==> src/rtl/ir_frame_decoder.sv <==
// Pulse-width IR frame decoder: classifies high pulses as data 0 / data 1 / start and assembles frames.
// Optional glitch filter on the synchronised input is enabled with `define IR_FILTER_EN.
//   state | meaning
//   IDLE  | waiting for a start pulse, data pulses ignored
//   DATA  | collecting FRAME_BITS data bits after a start pulse
module ir_frame_decoder #(
    parameter int FRAME_BITS = 32,
    parameter int CNT_W      = 5,
    parameter int T1_MIN     = 3,
    parameter int START_MIN  = 7,
    parameter int GAP_MAX    = 24,
    parameter int FILT_LEN   = 2
) (
    input  logic                  clk,
    input  logic                  rst_n,
    input  logic                  irwave,
    output logic                  bit_out,
    output logic                  bit_valid,
    output logic [FRAME_BITS-1:0] frame_data,
    output logic                  frame_valid,
    output logic                  frame_err,
    output logic                  busy
);

    localparam int IDX_W = (FRAME_BITS > 1) ? $clog2(FRAME_BITS) : 1;
    localparam logic [CNT_W-1:0] CNT_MAX = '1;
    localparam logic [CNT_W-1:0] T1_C    = CNT_W'(T1_MIN);
    localparam logic [CNT_W-1:0] START_C = CNT_W'(START_MIN);
    localparam logic [CNT_W-1:0] GAP_PRE = CNT_W'(GAP_MAX - 1);
    localparam logic [IDX_W-1:0] LAST    = IDX_W'(FRAME_BITS - 1);

    if (FRAME_BITS < 1 || T1_MIN < 1 || START_MIN <= T1_MIN || START_MIN > (2**CNT_W) - 1 ||
        GAP_MAX < 1 || GAP_MAX > (2**CNT_W) - 1 || FILT_LEN < 1) begin : g_bad_params
        $error("ir_frame_decoder: illegal parameter combination");
    end

    typedef enum logic {IDLE, DATA} state_t;

    state_t                state, state_nx;
    logic                  ir_m, ir_s, ir_f, ir_q;
    logic [CNT_W-1:0]      hi_cnt, lo_cnt;
    logic [IDX_W-1:0]      idx, idx_nx;
    logic [FRAME_BITS-1:0] shreg, shreg_nx, frame_data_nx;
    logic                  bit_out_nx, bit_valid_nx, frame_valid_nx, frame_err_nx;
    logic                  fall, is_start, is_data, data_bit, timeout;

    always_ff @(posedge clk or negedge rst_n) begin
        if (!rst_n) begin
            ir_m <= 1'b0;
            ir_s <= 1'b0;
            ir_q <= 1'b0;
        end else begin
            ir_m <= irwave;
            ir_s <= ir_m;
            ir_q <= ir_f;
        end
    end

`ifdef IR_FILTER_EN
    localparam int FC_W = $clog2(FILT_LEN + 1);
    logic [FC_W-1:0] filt_cnt;
    logic            ir_fr;

    // ir_fr follows ir_s only once the new level has been seen FILT_LEN times in a row
    always_ff @(posedge clk or negedge rst_n) begin
        if (!rst_n) begin
            filt_cnt <= '0;
            ir_fr    <= 1'b0;
        end else if (ir_s == ir_fr) begin
            filt_cnt <= '0;
        end else if (filt_cnt == FC_W'(FILT_LEN - 1)) begin
            filt_cnt <= '0;
            ir_fr    <= ir_s;
        end else begin
            filt_cnt <= filt_cnt + 1'b1;
        end
    end

    assign ir_f = ir_fr;
`else
    assign ir_f = ir_s;
`endif

    always_ff @(posedge clk or negedge rst_n) begin
        if (!rst_n) begin
            hi_cnt <= '0;
            lo_cnt <= '0;
        end else if (ir_f) begin
            if (hi_cnt != CNT_MAX) hi_cnt <= hi_cnt + 1'b1;
            lo_cnt <= '0;
        end else begin
            hi_cnt <= '0;
            if (lo_cnt != CNT_MAX) lo_cnt <= lo_cnt + 1'b1;
        end
    end

    assign fall     = ir_q & ~ir_f;
    assign is_start = fall && (hi_cnt >= START_C);
    assign is_data  = fall && !is_start;
    assign data_bit = (hi_cnt >= T1_C);
    // fires on the edge that takes lo_cnt to GAP_MAX
    assign timeout  = !ir_f && (lo_cnt == GAP_PRE);
    assign busy     = (state == DATA);

    always_ff @(posedge clk or negedge rst_n) begin
        if (!rst_n) state <= IDLE;
        else        state <= state_nx;
    end

    always_comb begin
        state_nx = state;
        case (state)
            IDLE: if (is_start) state_nx = DATA;
            DATA: begin
                if (is_data && idx == LAST)  state_nx = IDLE;
                else if (!fall && timeout)   state_nx = IDLE;
            end
            default: state_nx = IDLE;
        endcase
    end

    always_comb begin
        bit_out_nx     = bit_out;
        bit_valid_nx   = 1'b0;
        frame_valid_nx = 1'b0;
        frame_err_nx   = 1'b0;
        idx_nx         = idx;
        shreg_nx       = shreg;
        frame_data_nx  = frame_data;
        case (state)
            IDLE: begin
                if (is_start) begin
                    idx_nx   = '0;
                    shreg_nx = '0;
                end
            end
            DATA: begin
                if (is_start) begin
                    frame_err_nx = 1'b1;
                    idx_nx       = '0;
                    shreg_nx     = '0;
                end else if (is_data) begin
                    bit_valid_nx  = 1'b1;
                    bit_out_nx    = data_bit;
                    shreg_nx[idx] = data_bit;
                    if (idx == LAST) begin
                        frame_data_nx  = shreg_nx;
                        frame_valid_nx = 1'b1;
                        idx_nx         = '0;
                    end else begin
                        idx_nx = idx + 1'b1;
                    end
                end else if (timeout) begin
                    frame_err_nx = 1'b1;
                end
            end
            default: ;
        endcase
    end

    always_ff @(posedge clk or negedge rst_n) begin
        if (!rst_n) begin
            bit_out     <= 1'b0;
            bit_valid   <= 1'b0;
            frame_valid <= 1'b0;
            frame_err   <= 1'b0;
            frame_data  <= '0;
            shreg       <= '0;
            idx         <= '0;
        end else begin
            bit_out     <= bit_out_nx;
            bit_valid   <= bit_valid_nx;
            frame_valid <= frame_valid_nx;
            frame_err   <= frame_err_nx;
            frame_data  <= frame_data_nx;
            shreg       <= shreg_nx;
            idx         <= idx_nx;
        end
    end

endmodule

==> config.mk <==
export PLATFORM = asap7
export DESIGN_NAME = ir_frame_decoder
export DESIGN_NICKNAME = d
export VERILOG_FILES = /design/src/rtl/ir_frame_decoder.sv
export SDC_FILE = /design/constraint.sdc
export NUM_CORES = 1
export LEC_CHECK = 0
export BUFFER_PORTS_ARGS = -buffer_cell BUFx2_ASAP7_75t_R
export CAP_MARGIN = 20
export CORE_UTILIZATION = 50
export CORNER = WC
export DETAILED_ROUTE_END_ITERATION = 10
export HOLD_SLACK_MARGIN = 2.0
export PLACE_DENSITY = 0.77
export SLEW_MARGIN = 40
export SYNTH_ARGS = -nofsm -noshare
export SYNTH_HDL_FRONTEND = slang
export SYNTH_SLANG_ARGS = --single-unit
export TNS_END_PERCENT = 50
==> constraint.sdc <==
# times in ps, capacitances in fF
create_clock -name clk -period 590 [get_ports clk]
set_clock_uncertainty 15 [all_clocks]
set_input_delay 118 -clock clk [delete_from_list [all_inputs] [get_ports clk]]
set_output_delay 118 -clock clk [all_outputs]
set_load 5 [all_outputs]
# --- Yosys cells after proc, flatten, opt, wreduce, memory -nomap -nowiden ---
# Index checks and enable logic that the tools add are counted.
word_totals:
  romBits: 0
  output_inout_bits: 37
  latch_bits: 0
  mem_count: 0
  input_bits: 3
  regBits: 87
  ramBits: 0
classes:
  order_cmp: 4
  mux: 31
  shift: 0
  mul: 0
  div: 0
  bitwise_logic: 4
  reduce_logical: 13
  n_eq_ne: 7
  n_addsub: 3
ops:
  columns: ["operator", "n"]
  rows:
  - ["32-bit 2-to-1 mux", 3]
  - ["32-bit case mux with 2 select lines", 1]
  - ["5-bit 2-to-1 mux", 8]
  - ["32-bit bitwise mux", 1]
  - ["5-bit by 1-bit adder with 5-bit output (second input constant)", 3]
  - ["1-bit 2-to-1 mux", 15]
  - ["5-bit == test (second input constant)", 2]
  - ["5-bit != test (second input constant)", 2]
  - ["5-bit case mux with 2 select lines", 1]
  - ["1-bit logical AND", 6]
  - ["5-bit by 6-bit < comparator with 1-bit output (second input constant)", 1]
  - ["1-bit demux with 5-bit select", 1]
  - ["5-bit by 1-bit >= comparator with 1-bit output (second input constant)", 1]
  - ["5-bit by 2-bit >= comparator with 1-bit output (second input constant)", 1]
  - ["5-bit by 3-bit >= comparator with 1-bit output (second input constant)", 1]
  - ["4-bit AND reduction", 1]
  - ["1-bit zero test", 3]
  - ["3-bit by 1-bit != test with 1-bit output (second input constant)", 1]
  - ["1-bit inverter", 3]
  - ["3-bit AND reduction", 1]
  - ["2-bit by 1-bit != test with 1-bit output (second input constant)", 1]
  - ["2-bit != test (second input constant)", 1]
  - ["1-bit case mux with 2 select lines", 1]
  - ["2-bit AND reduction", 1]
  - ["other kinds (2)", 2]

# --- Logic depth before layout (Yosys ltp) ---
# Gate-level depths: netlist (run 1).
logic_depth:
  depth_word: 8
  mapped_depth: 8
  mapped_depth_nobuf: 5

# --- Least setup slack after synthesis (run 1) ---
# Ideal clock, no wire load.
synth_path:
  path_type: "register to register"
  from: "register hi_cnt[2]"
  to: "register frame_data[15]"
  slack_ps: 136.9
  n_path_buf: 2
  synth_period_minus_slack_ps: 453.1
  path_stages_with_launch: 7
  arrival_ps: 399.6
  setup_ps: 38.5
  cell_sequence: "DFFASRHQNx1 > NOR3x1 > OR5x1 > BUFx6f > BUFx6f > OR5x1 > OAI21x1"
synth_between:
  elab_chain_len: 5
  word_cells_on_any_way: 8
  classes_between: "2 x order compare; 1 x mux; 1 x bitwise; 4 x reduce/logical"
synth_rtl:
  columns: ["element", "line_no", "text"]
  rows:
  - ["start: declaration", "41", "logic [CNT_W-1:0] hi_cnt, lo_cnt;"]
  - ["start signal: assignment", "89", "if (hi_cnt != CNT_MAX) hi_cnt <= hi_cnt + 1'b1;"]
  - ["5-bit by 3-bit >= comparator with 1-bit output", "98", "assign is_start = fall && (hi_cnt >= START_C);"]
  - ["1-bit logical AND", "98", null]
  - ["1-bit zero test", "99", "assign is_data = fall && !is_start;"]
  - ["1-bit logical AND", "99", null]
  - ["4-bit AND reduction (no line)", null, null]
  - ["end signal: assignment", "175", "frame_data <= frame_data_nx;"]
  - ["end: declaration", "19", "output logic [FRAME_BITS-1:0] frame_data,"]
# Several ways; a longest one is shown, not always the timed one.
# A chain may end at the register's enable or synchronous reset.

# --- Worst setup path in the final report (run 1) ---
layout_path:
  from: "register hi_cnt[2]"
  to: "register frame_data[31]"
# The elaborated chain is that of the path after synthesis.

==> impl_metrics.prom, run 1 <==
# TYPE chip_impl_metric gauge
chip_impl_metric{name="ys_seq_area_share",unit="%"} 43.9
chip_impl_info{name="cts_tree",value="done"} 1
chip_impl_metric{name="fin_max_slew_vios",unit=""} 0
chip_impl_metric{name="antenna_violating_nets_post_route",unit=""} 0
chip_impl_metric{name="tot_gr_track_use",unit="%"} 8.91
chip_impl_metric{name="finalInstanceArea",unit="sq um"} 82.8
chip_impl_metric{name="finalCritPeriodShare",unit="%"} 88.8
chip_impl_info{name="grt_setup_unrepaired",value="false"} 1
chip_impl_metric{name="yosys.area_share.adder",unit="%"} 0
chip_impl_metric{name="postRouteWirelength",unit="mm"} 1.42
chip_impl_metric{name="drv_cap",unit=""} 0
chip_impl_metric{name="drive_gt1_share",unit="%"} 28.2
chip_impl_metric{name="achievable-frequency",unit="MHz"} 1910
chip_impl_metric{name="fillCellCount",unit=""} 711
chip_impl_metric{name="critical_path_required",unit="ps"} 640
chip_impl_metric{name="maxSlewHeadroom",unit="%"} 43.8
chip_impl_metric{name="top_level_ports",unit=""} 40
chip_impl_metric{name="die-height",unit="microns"} 14.2
chip_impl_metric{name="synth-seq-cells",unit=""} 86
chip_impl_info{name="synth_comb_area_leader",value="compound AO/OA/AOI/OAI gates"} 1
chip_impl_metric{name="timing.critical_path.arrival",unit="ps"} 574
chip_impl_info{name="timing.critical_path.from_type",value="register"} 1
chip_impl_info{name="critical_path.slowest_cell",value="DFFASRHQNx1_ASAP7_75t_R"} 1
chip_impl_metric{name="rows",unit=""} 44
chip_impl_info{name="worstSetupEndpointType",value="register"} 1
chip_impl_metric{name="floorplan.initialDensity",unit="%"} 51.4
chip_impl_metric{name="timing.hold.ws",unit="ps"} 31.5
chip_impl_metric{name="critPathMaxFanout",unit=""} 41
chip_impl_metric{name="synthToLayoutAreaGrowth",unit="%"} 11.5
chip_impl_info{name="critical_path_class",value="reg2reg"} 1
chip_impl_metric{name="distinct_cell_type_count_of_the_synthesized_netlist",unit=""} 33
chip_impl_metric{name="slowest_delay",unit="ps"} 121
chip_impl_metric{name="vias_per_cell",unit=""} 7.32
chip_impl_metric{name="placedInstanceArea",unit="sq um"} 81.0
chip_impl_metric{name="cts.reportedPaths.clkPinSlew",unit="ps"} 36
chip_impl_metric{name="die-area",unit="sq um"} 201
chip_impl_metric{name="portBuffers",unit=""} 39
chip_impl_info{name="ys_top_cells_by_area",value="DFFASRHQNx1_ASAP7_75t_R 44%, OA21x2_ASAP7_75t_R 5.9%, AO31x2_ASAP7_75t_R 5.0%"} 1
chip_impl_metric{name="via_count_of_the_first_global_routing_pass",unit=""} 4686
chip_impl_metric{name="antennaDiodeCount",unit=""} 0
chip_impl_metric{name="max-vdd-ir-drop",unit="uV"} 1070
chip_impl_metric{name="drt-wirelength-per-cell",unit="microns"} 2.01
chip_impl_metric{name="post_synthesis_compound_gate_area_fraction",unit="%"} 28.9
chip_impl_metric{name="setup_viol",unit=""} 0
chip_impl_info{name="min_path_type",value="in2async"} 1
chip_impl_metric{name="final.setup.tns",unit="ps"} 0
chip_impl_metric{name="dieWidth",unit="microns"} 14.2
chip_impl_metric{name="finalWorstPathRequiredPeriod",unit="ps"} 524
chip_impl_metric{name="synthesis.yosys.warnings",unit=""} 1
chip_impl_metric{name="synth_xor_area_share",unit="%"} 0
chip_impl_metric{name="synth.top_cell.area_share",unit="%"} 43.9
chip_impl_metric{name="gp_routability_congestion",unit=""} 0.558
chip_impl_metric{name="hold_viol",unit=""} 0
chip_impl_metric{name="post_route_drc_violation_count",unit=""} 0
chip_impl_metric{name="area_taken_by_multi_input_logic_gates",unit="sq um"} 34.2
chip_impl_metric{name="numCtsBuffers",unit=""} 9
chip_impl_metric{name="gate_count_after_technology_mapping",unit=""} 503
chip_impl_info{name="synth_largest_area_cell",value="DFFASRHQNx1_ASAP7_75t_R"} 1
chip_impl_metric{name="fin_total_pwr",unit="W"} 0.000221
chip_impl_metric{name="synthSimpleGateAreaFrac",unit="%"} 17.2
chip_impl_metric{name="clk_path_buf_depth",unit=""} 2
chip_impl_metric{name="dp_hpwl",unit="microns"} 967
chip_impl_info{name="path_cells",value="NOR3x1 > OR5x1 > BUFx6f > NOR2x2 > BUFx3 > OA21x2"} 1
chip_impl_metric{name="post_synth.cell_area_avg",unit="sq um"} 0.148
chip_impl_metric{name="combined_flip_flop_and_latch_cell_area",unit="sq um"} 32.6
chip_impl_metric{name="clock_insertion_delay_at_the_later_pin_of_the_skew_report",unit="ps"} 94
chip_impl_metric{name="drt_iter0_markers",unit=""} 98
chip_impl_metric{name="worstMarginPinSlew",unit="ps"} 180
chip_impl_metric{name="drt-pass1-iter-count",unit=""} 4
chip_impl_metric{name="route.vias.total",unit=""} 5154
chip_impl_metric{name="globalRoute.totalOverflow",unit=""} 0
chip_impl_metric{name="tritoncts_num_sinks",unit=""} 86
chip_impl_metric{name="power_leakage",unit="nW"} 898
chip_impl_info{name="run_status",value="finished, final reports clean"} 1
chip_impl_metric{name="core-area",unit="sq um"} 144
chip_impl_metric{name="wire_length_of_the_first_global_routing_pass",unit="mm"} 2.29
chip_impl_metric{name="design.final.nets",unit=""} 615
chip_impl_metric{name="syn-cell-area",unit="sq um"} 74.2
chip_impl_metric{name="pin_count_of_the_biggest_net_entering_global_routing",unit=""} 48
chip_impl_metric{name="pwr_density",unit="nW/um^2"} 2670
chip_impl_info{name="cts_root_buf",value="BUFx4_ASAP7_75t_R"} 1
chip_impl_metric{name="clock_tree.htree_level_count",unit=""} 3
==> worst max-delay path: cells and delay by family (launching register included) <==
| kind | cells | cell delay, ps |
|---|---|---|
| AOI/OAI and AO/OA | 1 | 55 |
| buffers and inverters | 2 | 132 |
| and+or+nand+nor | 3 | 163 |
| DFF | 1 | 121 |
==> worst paths after layout <==
path / endpoint / depth (start not counted) / slack (ps) / start
worst max-delay path: frame_data[31] / 6 / 66 / hi_cnt[2]
worst min-delay path: bit_out / 1 / 31 / rst_n
worst max register to register: frame_data[31] / 6 / 66 / hi_cnt[2]
worst min register to register: ir_f / 1 / 54 / ir_m
max in group asynchronous: shreg[29] / 2 / 360 / rst_n
min in group clk: ir_m / 2 / 33 / irwave
==> flip-flops by register name (all words and copies together), names as in the netlist <==
| signal | cells |
|---|---|
| bit_out | 1 |
| bit_valid | 1 |
| busy | 1 |
| frame_data | 32 |
| frame_err | 1 |
| frame_valid | 1 |
| hi_cnt | 5 |
| idx | 5 |
| ir_f | 1 |
| ir_m | 1 |
| ir_q | 1 |
| lo_cnt | 5 |
| shreg | 31 |
==> layout by cell type (no fill, tap or decap), types with 2 or more instances in the layout <==
master and count:
BUFx8_ASAP7_75t_R 2, NAND2x1_ASAP7_75t_R 30, OA211x2_ASAP7_75t_R 6, AOI211x1_ASAP7_75t_R 4, AOI21x1_ASAP7_75t_R 26, INVx1_ASAP7_75t_R 66
DFFASRHQNx1_ASAP7_75t_R 86, AND5x1_ASAP7_75t_R 6, OR3x1_ASAP7_75t_R 13, AND4x1_ASAP7_75t_R 8, OR2x2_ASAP7_75t_R 15, AO32x1_ASAP7_75t_R 3
AND3x1_ASAP7_75t_R 16, OA21x2_ASAP7_75t_R 43, BUFx4_ASAP7_75t_R 10, OA31x2_ASAP7_75t_R 7, NAND3x1_ASAP7_75t_R 2, AO21x1_ASAP7_75t_R 22
BUFx3_ASAP7_75t_R 4, OR4x1_ASAP7_75t_R 13, OAI22x1_ASAP7_75t_R 21, OR5x1_ASAP7_75t_R 12, AO31x2_ASAP7_75t_R 16, NOR2x1_ASAP7_75t_R 12
AND2x2_ASAP7_75t_R 4, BUFx2_ASAP7_75t_R 59, TIEHIx1_ASAP7_75t_R 86, BUFx6f_ASAP7_75t_R 2, OAI21x1_ASAP7_75t_R 14
==> per-stage QoR <==
stage               std cells  setup slack, ps  util [%]
floorplan                 588              137         -
global placement          685             76.8      55.9
detailed placement        688             68.3      56.1
CTS                       703             63.2      57.3
global route              704             42.4      57.3
finish                    704             66.3      57.3
==> kinds of logic after synthesis <==
group | count (synthesis)
buffers and inverters | 119
flip-flops | 86
AO/OA/AOI/OAI | 164
AND/OR/NAND/NOR | 133
other | 1
==> Yosys cell counts <==
cell type / n
NAND3x1_ASAP7_75t_R: 2
INVx2_ASAP7_75t_R: 1
OR5x1_ASAP7_75t_R: 12
TIEHIx1_ASAP7_75t_R: 1
INVx4_ASAP7_75t_R: 1
NOR2x1_ASAP7_75t_R: 12
AOI211x1_ASAP7_75t_R: 4
INVx1_ASAP7_75t_R: 66
DFFASRHQNx1_ASAP7_75t_R: 86
AO211x2_ASAP7_75t_R: 1
BUFx2_ASAP7_75t_R: 35
AO31x2_ASAP7_75t_R: 16
OAI21x1_ASAP7_75t_R: 14
BUFx6f_ASAP7_75t_R: 7
NOR3x1_ASAP7_75t_R: 1
AO22x1_ASAP7_75t_R: 1
AND3x1_ASAP7_75t_R: 16
AND4x1_ASAP7_75t_R: 8
OA211x2_ASAP7_75t_R: 6
OAI22x1_ASAP7_75t_R: 21
OR2x2_ASAP7_75t_R: 15
NAND2x1_ASAP7_75t_R: 30
AO21x1_ASAP7_75t_R: 22
OA31x2_ASAP7_75t_R: 7
AND2x2_ASAP7_75t_R: 4
OR3x1_ASAP7_75t_R: 13
OR4x1_ASAP7_75t_R: 13
NOR2x2_ASAP7_75t_R: 1
AOI21x1_ASAP7_75t_R: 26
AND5x1_ASAP7_75t_R: 6
AO32x1_ASAP7_75t_R: 3
OA21x2_ASAP7_75t_R: 43
BUFx3_ASAP7_75t_R: 9
==> report_power, final <==
part           switching (W)  internal (W)
Sequential        0.00000606     0.0000817
Combinational      0.0000360     0.0000151
Clock              0.0000419     0.0000397
==> layout make-up <==
type                            count  share of cell area (%)
Clock buffer                       15                    2.04
Inverter                           68                    3.66
Multi-Input combinational cell    297                    41.3
Sequential cell                    86                    39.4
Tap cell                           88                    3.10
Tie cell                           86                    4.55
Timing Repair Buffer               64                    5.97
==> layer usage <==
layer,up-vias,track usage [%],wire length (microns)
M7,-,0,0
M6,0,0,0
M5,0,2.69,37
M4,34,2.11,150
M3,352,18.1,720
M2,2891,20.7,507
M1,1877,-,-
==> repair_timing <==
action                                 in CTS  in global routing
endpoints found under the hold margin       0                  1
resized for setup                           0                  0
setup buffers                               0                  0
hold buffers                                0                  1
No activity file was read; power rests on OpenSTA's default activity.
==> run 2: changes to the inputs <==
--- a/config.mk
+++ b/config.mk
@@ -12,6 +12,7 @@
 export DETAILED_ROUTE_END_ITERATION = 10
 export HOLD_SLACK_MARGIN = 2.0
 export PLACE_DENSITY = 0.77
+export REMOVE_ABC_BUFFERS = 1
 export SLEW_MARGIN = 40
 export SYNTH_ARGS = -nofsm -noshare
 export SYNTH_HDL_FRONTEND = slang
==> impl_metrics.prom, run 2 (synthesized netlist as in run 1, its figures left out) <==
# TYPE chip_impl_metric gauge
chip_impl_metric{name="m4WireLength",unit="microns"} 134
chip_impl_metric{name="die-height",unit="microns"} 14.2
chip_impl_metric{name="clock_insertion_delay_at_the_later_pin_of_the_skew_report",unit="ps"} 96
chip_impl_metric{name="drt-pass1-iter-count",unit=""} 4
chip_impl_info{name="min_path_type",value="in2async"} 1
chip_impl_metric{name="drive_gt1_share",unit="%"} 28.5
chip_impl_metric{name="finalInstanceArea",unit="sq um"} 83.2
chip_impl_metric{name="finalWorstPathRequiredPeriod",unit="ps"} 542
chip_impl_metric{name="globalRoute.totalOverflow",unit=""} 0
chip_impl_metric{name="via_count_of_the_first_global_routing_pass",unit=""} 4810
chip_impl_metric{name="portBuffers",unit=""} 39
chip_impl_metric{name="drt_iter0_markers",unit=""} 131
chip_impl_metric{name="critPathMaxFanout",unit=""} 55
chip_impl_metric{name="core-area",unit="sq um"} 144
chip_impl_metric{name="dieWidth",unit="microns"} 14.2
chip_impl_metric{name="finalCritPeriodShare",unit="%"} 91.8
chip_impl_metric{name="worstMarginPinSlew",unit="ps"} 180
chip_impl_info{name="run_status",value="finished, final reports clean"} 1
chip_impl_metric{name="die-area",unit="sq um"} 201
chip_impl_metric{name="achievable-frequency",unit="MHz"} 1850
chip_impl_metric{name="critical_path_required",unit="ps"} 642
chip_impl_metric{name="stdcell_count",unit=""} 706
chip_impl_info{name="grt_setup_unrepaired",value="false"} 1
chip_impl_metric{name="tritoncts_num_sinks",unit=""} 86
chip_impl_info{name="top_register",value="frame_data"} 1
chip_impl_metric{name="synthToLayoutAreaGrowth",unit="%"} 12.1
chip_impl_metric{name="cts.reportedPaths.clkPinSlew",unit="ps"} 37
chip_impl_metric{name="rows",unit=""} 44
chip_impl_metric{name="vias_per_cell",unit=""} 7.19
chip_impl_metric{name="m2_wirelength",unit="microns"} 506
chip_impl_metric{name="largest_register_ff_count",unit=""} 32
chip_impl_metric{name="pin_count_of_the_biggest_net_entering_global_routing",unit=""} 56
chip_impl_metric{name="post_cts_resized",unit=""} 0
chip_impl_metric{name="design.final.nets",unit=""} 616
chip_impl_info{name="cts_tree",value="done"} 1
chip_impl_metric{name="antenna_violating_nets_post_route",unit=""} 0
chip_impl_metric{name="clock_tree.htree_level_count",unit=""} 3
chip_impl_metric{name="drv_cap",unit=""} 0
chip_impl_metric{name="antennaDiodeCount",unit=""} 0
chip_impl_metric{name="setup_viol",unit=""} 0
chip_impl_metric{name="maxSlewHeadroom",unit="%"} 43.6
chip_impl_metric{name="wire_length_of_the_first_global_routing_pass",unit="mm"} 2.30
chip_impl_metric{name="gp_routability_congestion",unit=""} 0.555
chip_impl_metric{name="fin_max_slew_vios",unit=""} 0
chip_impl_metric{name="pwr_density",unit="nW/um^2"} 2630
chip_impl_metric{name="utilization",unit="%"} 57.6
chip_impl_metric{name="numCtsBuffers",unit=""} 9
chip_impl_metric{name="top_level_ports",unit=""} 40
chip_impl_metric{name="timing.critical_path.arrival",unit="ps"} 593
chip_impl_metric{name="tot_gr_track_use",unit="%"} 8.95
chip_impl_metric{name="hold_viol",unit=""} 0
chip_impl_metric{name="clk_path_buf_depth",unit=""} 2
chip_impl_metric{name="placedInstanceArea",unit="sq um"} 81.5
chip_impl_metric{name="power_leakage",unit="nW"} 907
chip_impl_metric{name="ctsHoldBuffers",unit=""} 1
chip_impl_metric{name="postRouteWirelength",unit="mm"} 1.39
chip_impl_metric{name="drt-wirelength-per-cell",unit="microns"} 1.97
chip_impl_metric{name="routed-wl-m3",unit="microns"} 716
chip_impl_metric{name="max-vdd-ir-drop",unit="uV"} 1220
chip_impl_info{name="cts_root_buf",value="BUFx4_ASAP7_75t_R"} 1
chip_impl_info{name="timing.critical_path.from_type",value="register"} 1
chip_impl_info{name="mostFrequentLayoutCells",value="86 x DFFASRHQNx1_ASAP7_75t_R, 86 x TIEHIx1_ASAP7_75t_R, 66 x INVx1_ASAP7_75t_R, 57 x BUFx2_ASAP7_75t_R, 43 x OA21x2_ASAP7_75t_R"} 1
chip_impl_metric{name="timing.hold.ws",unit="ps"} 11.3
chip_impl_info{name="critical_path_class",value="reg2reg"} 1
chip_impl_metric{name="dp_hpwl",unit="microns"} 973
chip_impl_info{name="biggestRegsByFlops",value="frame_data x32, shreg x31"} 1
chip_impl_metric{name="numPlacedInstances",unit=""} 689
chip_impl_metric{name="post-cts-setup-buffers",unit=""} 0
chip_impl_info{name="worstSetupEndpointType",value="register"} 1
chip_impl_metric{name="fin_total_pwr",unit="W"} 0.000219
chip_impl_metric{name="route.vias.total",unit=""} 5079
chip_impl_metric{name="post_route_drc_violation_count",unit=""} 0
chip_impl_metric{name="floorplan.initialDensity",unit="%"} 51.4
## run 2: changes by cell type in the layout (fill, tap and decap cells not counted)
| cell | previous run | this run |
|---|---|---|
| BUFx10_ASAP7_75t_R | 1 | 0 |
| BUFx5_ASAP7_75t_R | 1 | 0 |
| BUFx2_ASAP7_75t_R | 59 | 57 |
| INVx3_ASAP7_75t_R | 0 | 3 |
| BUFx12f_ASAP7_75t_R | 0 | 2 |
| BUFx6f_ASAP7_75t_R | 2 | 3 |
## run 2: cell type report
cell class	count	area, sq um
Multi-Input combinational cell	297	34.2
Tie cell	86	3.76
Clock buffer	13	1.41
Inverter	68	3.03
Tap cell	88	2.57
Timing Repair Buffer	65	5.42
Fill cell	727	61.2
Sequential cell	86	32.6
Clock inverter	3	0.219
## run 2: power breakdown
| part | internal [W] | leakage [nW] | switching (W) |
|---|---|---|---|
| registers | 0.0000816 | 159 | 0.00000511 |
| clock network | 0.0000346 | 26.5 | 0.0000443 |
| logic | 0.0000159 | 721 | 0.0000364 |
| total | 0.000132 | 907 | 0.0000859 |
## run 2: path summary, 6_finish.rpt
kind / cells after the start / endpoint / startpoint / slack, ps
max in group asynchronous: 3 / shreg[23] / rst_n / 404
min in group clk: 2 / ir_m / irwave / 29
max reg2reg: 6 / frame_data[31] / hi_cnt[2] / 48
min reg2reg: 1 / ir_f / ir_m / 55
min: 1 / shreg[17] / rst_n / 11
max: 6 / frame_data[31] / hi_cnt[2] / 48
## run 2: worst max-delay path, cell delays in order (launching register included)
cell and delay, ps:
DFFASRHQNx1_ASAP7_75t_R 121, NOR3x1_ASAP7_75t_R 46, OR5x1_ASAP7_75t_R 91, BUFx6f_ASAP7_75t_R 69, NOR2x2_ASAP7_75t_R 26, BUFx3_ASAP7_75t_R 77
OA21x2_ASAP7_75t_R 56
## run 2: metrics by stage
stage                     setup WS [ps]  setup TNS, ps
after floorplan                    -380         -17386
after detailed placement           53.6              0
after global routing               25.8              0
final                              48.2              0
after CTS                          46.1              0
after global placement             64.5              0
## run 2: per-layer routing
metal / global-route usage [%] / vias up / part of all wire [%]
M5: 2.73 / 0 / 2.6
M3: 18.6 / 309 / 51
M7: 0 / - / 0
M6: 0 / 0 / 0
M2: 20.2 / 2855 / 36
M1: - / 1880 / -
M4: 2.05 / 35 / 9.6
==> run 3: changes to the inputs <==
--- a/config.mk
+++ b/config.mk
@@ -7,11 +7,13 @@
 export LEC_CHECK = 0
 export BUFFER_PORTS_ARGS = -buffer_cell BUFx2_ASAP7_75t_R
 export CAP_MARGIN = 20
+export CELL_PAD_IN_SITES_DETAIL_PLACEMENT = 1
+export CELL_PAD_IN_SITES_GLOBAL_PLACEMENT = 1
 export CORE_UTILIZATION = 50
 export CORNER = WC
 export DETAILED_ROUTE_END_ITERATION = 10
 export HOLD_SLACK_MARGIN = 2.0
-export PLACE_DENSITY = 0.77
+export PLACE_DENSITY = 0.89
 export REMOVE_ABC_BUFFERS = 1
 export SLEW_MARGIN = 40
 export SYNTH_ARGS = -nofsm -noshare
==> impl_metrics.prom, run 3 (synthesized netlist as in run 1, its figures left out) <==
# TYPE chip_impl_metric gauge
chip_impl_info{name="critical_path_class",value="reg2reg"} 1
chip_impl_metric{name="floorplan.initialDensity",unit="%"} 51.4
chip_impl_metric{name="dp_hpwl",unit="mm"} 1.07
chip_impl_metric{name="clock_insertion_delay_at_the_later_pin_of_the_skew_report",unit="ps"} 94
chip_impl_info{name="timing.critical_path.from_type",value="register"} 1
chip_impl_metric{name="final.setup.worst_slack",unit="ps"} 54.1
chip_impl_metric{name="pin_count_of_the_biggest_net_entering_global_routing",unit=""} 50
chip_impl_info{name="top_register",value="frame_data"} 1
chip_impl_metric{name="timing.critical_path.buf_inv",unit=""} 2
chip_impl_metric{name="share_seq_of_total_power",unit="%"} 37.3
chip_impl_metric{name="globalRoute.totalOverflow",unit=""} 0
chip_impl_metric{name="worstMarginPinSlew",unit="ps"} 182
chip_impl_metric{name="cts.reportedPaths.clkPinSlew",unit="ps"} 38
chip_impl_metric{name="power_leakage",unit="nW"} 911
chip_impl_info{name="run_status",value="finished, final reports clean"} 1
chip_impl_metric{name="dieWidth",unit="microns"} 14.2
chip_impl_metric{name="design.final.nets",unit=""} 616
chip_impl_metric{name="pwr_density",unit="nW/um^2"} 2790
chip_impl_metric{name="top_level_ports",unit=""} 40
chip_impl_metric{name="power.share.switching",unit="%"} 37.2
chip_impl_info{name="grt_setup_unrepaired",value="false"} 1
chip_impl_metric{name="power_report.internal_total",unit="W"} 0.000145
chip_impl_metric{name="numPlacedInstances",unit=""} 687
chip_impl_metric{name="postRouteWirelength",unit="mm"} 1.53
chip_impl_metric{name="fin_max_slew_vios",unit=""} 0
chip_impl_metric{name="max-vdd-ir-drop",unit="uV"} 1060
chip_impl_metric{name="post-cts-setup-buffers",unit=""} 0
chip_impl_metric{name="finalWorstPathRequiredPeriod",unit="ps"} 536
chip_impl_metric{name="placedInstanceArea",unit="sq um"} 80.9
chip_impl_metric{name="switchingPower",unit="W"} 0.0000866
chip_impl_info{name="min_path_type",value="in2async"} 1
chip_impl_info{name="mostFrequentLayoutCells",value="86 x DFFASRHQNx1_ASAP7_75t_R, 86 x TIEHIx1_ASAP7_75t_R, 66 x INVx1_ASAP7_75t_R, 57 x BUFx2_ASAP7_75t_R, 43 x OA21x2_ASAP7_75t_R"} 1
chip_impl_metric{name="timing.critical_path.arrival",unit="ps"} 587
chip_impl_metric{name="tot_gr_track_use",unit="%"} 9.81
chip_impl_metric{name="fin_total_pwr",unit="W"} 0.000233
chip_impl_metric{name="slowest_delay",unit="ps"} 124
chip_impl_metric{name="achievable-frequency",unit="MHz"} 1870
chip_impl_metric{name="core-area",unit="sq um"} 144
chip_impl_metric{name="combinationalPowerShare",unit="%"} 23.1
chip_impl_info{name="cts_root_buf",value="BUFx4_ASAP7_75t_R"} 1
chip_impl_info{name="biggestRegsByFlops",value="frame_data x32, shreg x31"} 1
chip_impl_metric{name="synthToLayoutAreaGrowth",unit="%"} 12.4
chip_impl_metric{name="drv_cap",unit=""} 0
chip_impl_metric{name="die-area",unit="sq um"} 201
chip_impl_info{name="path_cells",value="NOR3x1 > OR5x1 > INVx2 > BUFx3 > AND4x1 > OR3x1"} 1
chip_impl_metric{name="drt_iter0_markers",unit=""} 121
chip_impl_metric{name="stdcell_count",unit=""} 706
chip_impl_metric{name="portBuffers",unit=""} 39
chip_impl_metric{name="maxSlewHeadroom",unit="%"} 43.2
chip_impl_metric{name="die-height",unit="microns"} 14.2
chip_impl_metric{name="antenna_violating_nets_post_route",unit=""} 0
chip_impl_metric{name="fillCellCount",unit=""} 1038
chip_impl_info{name="cts_tree",value="done"} 1
chip_impl_metric{name="rows",unit=""} 44
chip_impl_info{name="reg2reg_from",value="hi_cnt[2]"} 1
chip_impl_metric{name="timing.hold.ws",unit="ps"} 13.5
chip_impl_metric{name="post_route_drc_violation_count",unit=""} 0
chip_impl_metric{name="gp_routability_congestion",unit=""} 0.546
chip_impl_metric{name="tritoncts_num_sinks",unit=""} 86
chip_impl_metric{name="finalCritPeriodShare",unit="%"} 90.8
chip_impl_metric{name="place_worst_setup_slack",unit="ps"} 66.8
chip_impl_metric{name="numCtsBuffers",unit=""} 9
chip_impl_metric{name="via_count_of_the_first_global_routing_pass",unit=""} 5015
chip_impl_metric{name="clock_tree.htree_level_count",unit=""} 3
chip_impl_info{name="setup.worst_path.start",value="hi_cnt[2]"} 1
chip_impl_metric{name="setup_viol",unit=""} 0
chip_impl_metric{name="drive_gt1_share",unit="%"} 28.5
chip_impl_metric{name="antennaDiodeCount",unit=""} 0
chip_impl_info{name="critical_path.top_delay_family",value="simple AND/OR/NAND/NOR gates"} 1
chip_impl_metric{name="drt-wirelength-per-cell",unit="microns"} 2.16
chip_impl_info{name="worstSetupEndpointType",value="register"} 1
chip_impl_metric{name="finalInstanceArea",unit="sq um"} 83.4
chip_impl_metric{name="largest_register_ff_count",unit=""} 32
chip_impl_metric{name="clk_path_buf_depth",unit=""} 2
chip_impl_metric{name="hold_viol",unit=""} 0
chip_impl_metric{name="wire_length_of_the_first_global_routing_pass",unit="mm"} 2.52
chip_impl_metric{name="drt-pass1-iter-count",unit=""} 3
chip_impl_metric{name="vias_per_cell",unit=""} 7.33
chip_impl_metric{name="critical_path_required",unit="ps"} 641
chip_impl_metric{name="power_frac_clock",unit="%"} 39.6
chip_impl_metric{name="timing.reg2reg.setup_slack",unit="ps"} 54
chip_impl_metric{name="critPathMaxFanout",unit=""} 31
chip_impl_info{name="critical_path.slowest_cell",value="DFFASRHQNx1_ASAP7_75t_R"} 1
chip_impl_metric{name="route.vias.total",unit=""} 5176
## run 3: timing repair
item,CTS,global route
resized for setup,0,0
hold buffers,1,0
hold endpoints to repair,1,0
## run 3: power by group through the flow
stage / registers, W / logic [W] / clock network [W]
floorplan: 0.0000925 / 0.0000345 / 0
global placement: 0.0000890 / 0.0000504 / 0
detailed placement: 0.0000892 / 0.0000520 / 0
CTS: 0.0000867 / 0.0000522 / 0.0000938
global route: 0.0000870 / 0.0000564 / 0.0000977
finish: 0.0000868 / 0.0000537 / 0.0000921
## run 3: cell type report
type | instances | area, sq um | share of cell area [%]
Multi-Input combinational cell | 297 | 34.2 | 40.9
Sequential cell | 86 | 32.6 | 39.1
Timing Repair Buffer | 65 | 5.29 | 6.34
Tie cell | 86 | 3.76 | 4.51
Inverter | 68 | 3.03 | 3.64
Tap cell | 88 | 2.57 | 3.08
Clock buffer | 15 | 1.92 | 2.31
Clock inverter | 1 | 0.0875 | 0.105
## run 3: per-layer routing
metal	vias to the layer above	wire length, microns	global-route usage [%]
M7	-	0	0
M6	0	0	0
M5	0	36	2.63
M4	38	130	1.95
M3	302	822	21.2
M2	2956	538	21.7
M1	1880	-	-
## run 3: through the flow
step	utilization [%]	TNS [ps]
2_1_floorplan	-	-17386
3_3_place_gp	55.8	0
3_5_place_dp	56.0	0
4_1_cts	57.5	0
5_1_grt	57.8	0
6_report	57.8	0
## run 3: final timing paths
path,to,depth (start not counted)
min in group clk,ir_m,2
worst min register to register,ir_f,1
worst max register to register,shreg[15],6
worst max-delay path,shreg[15],6
worst min-delay path,hi_cnt[1],1
max in group asynchronous,shreg[30],3
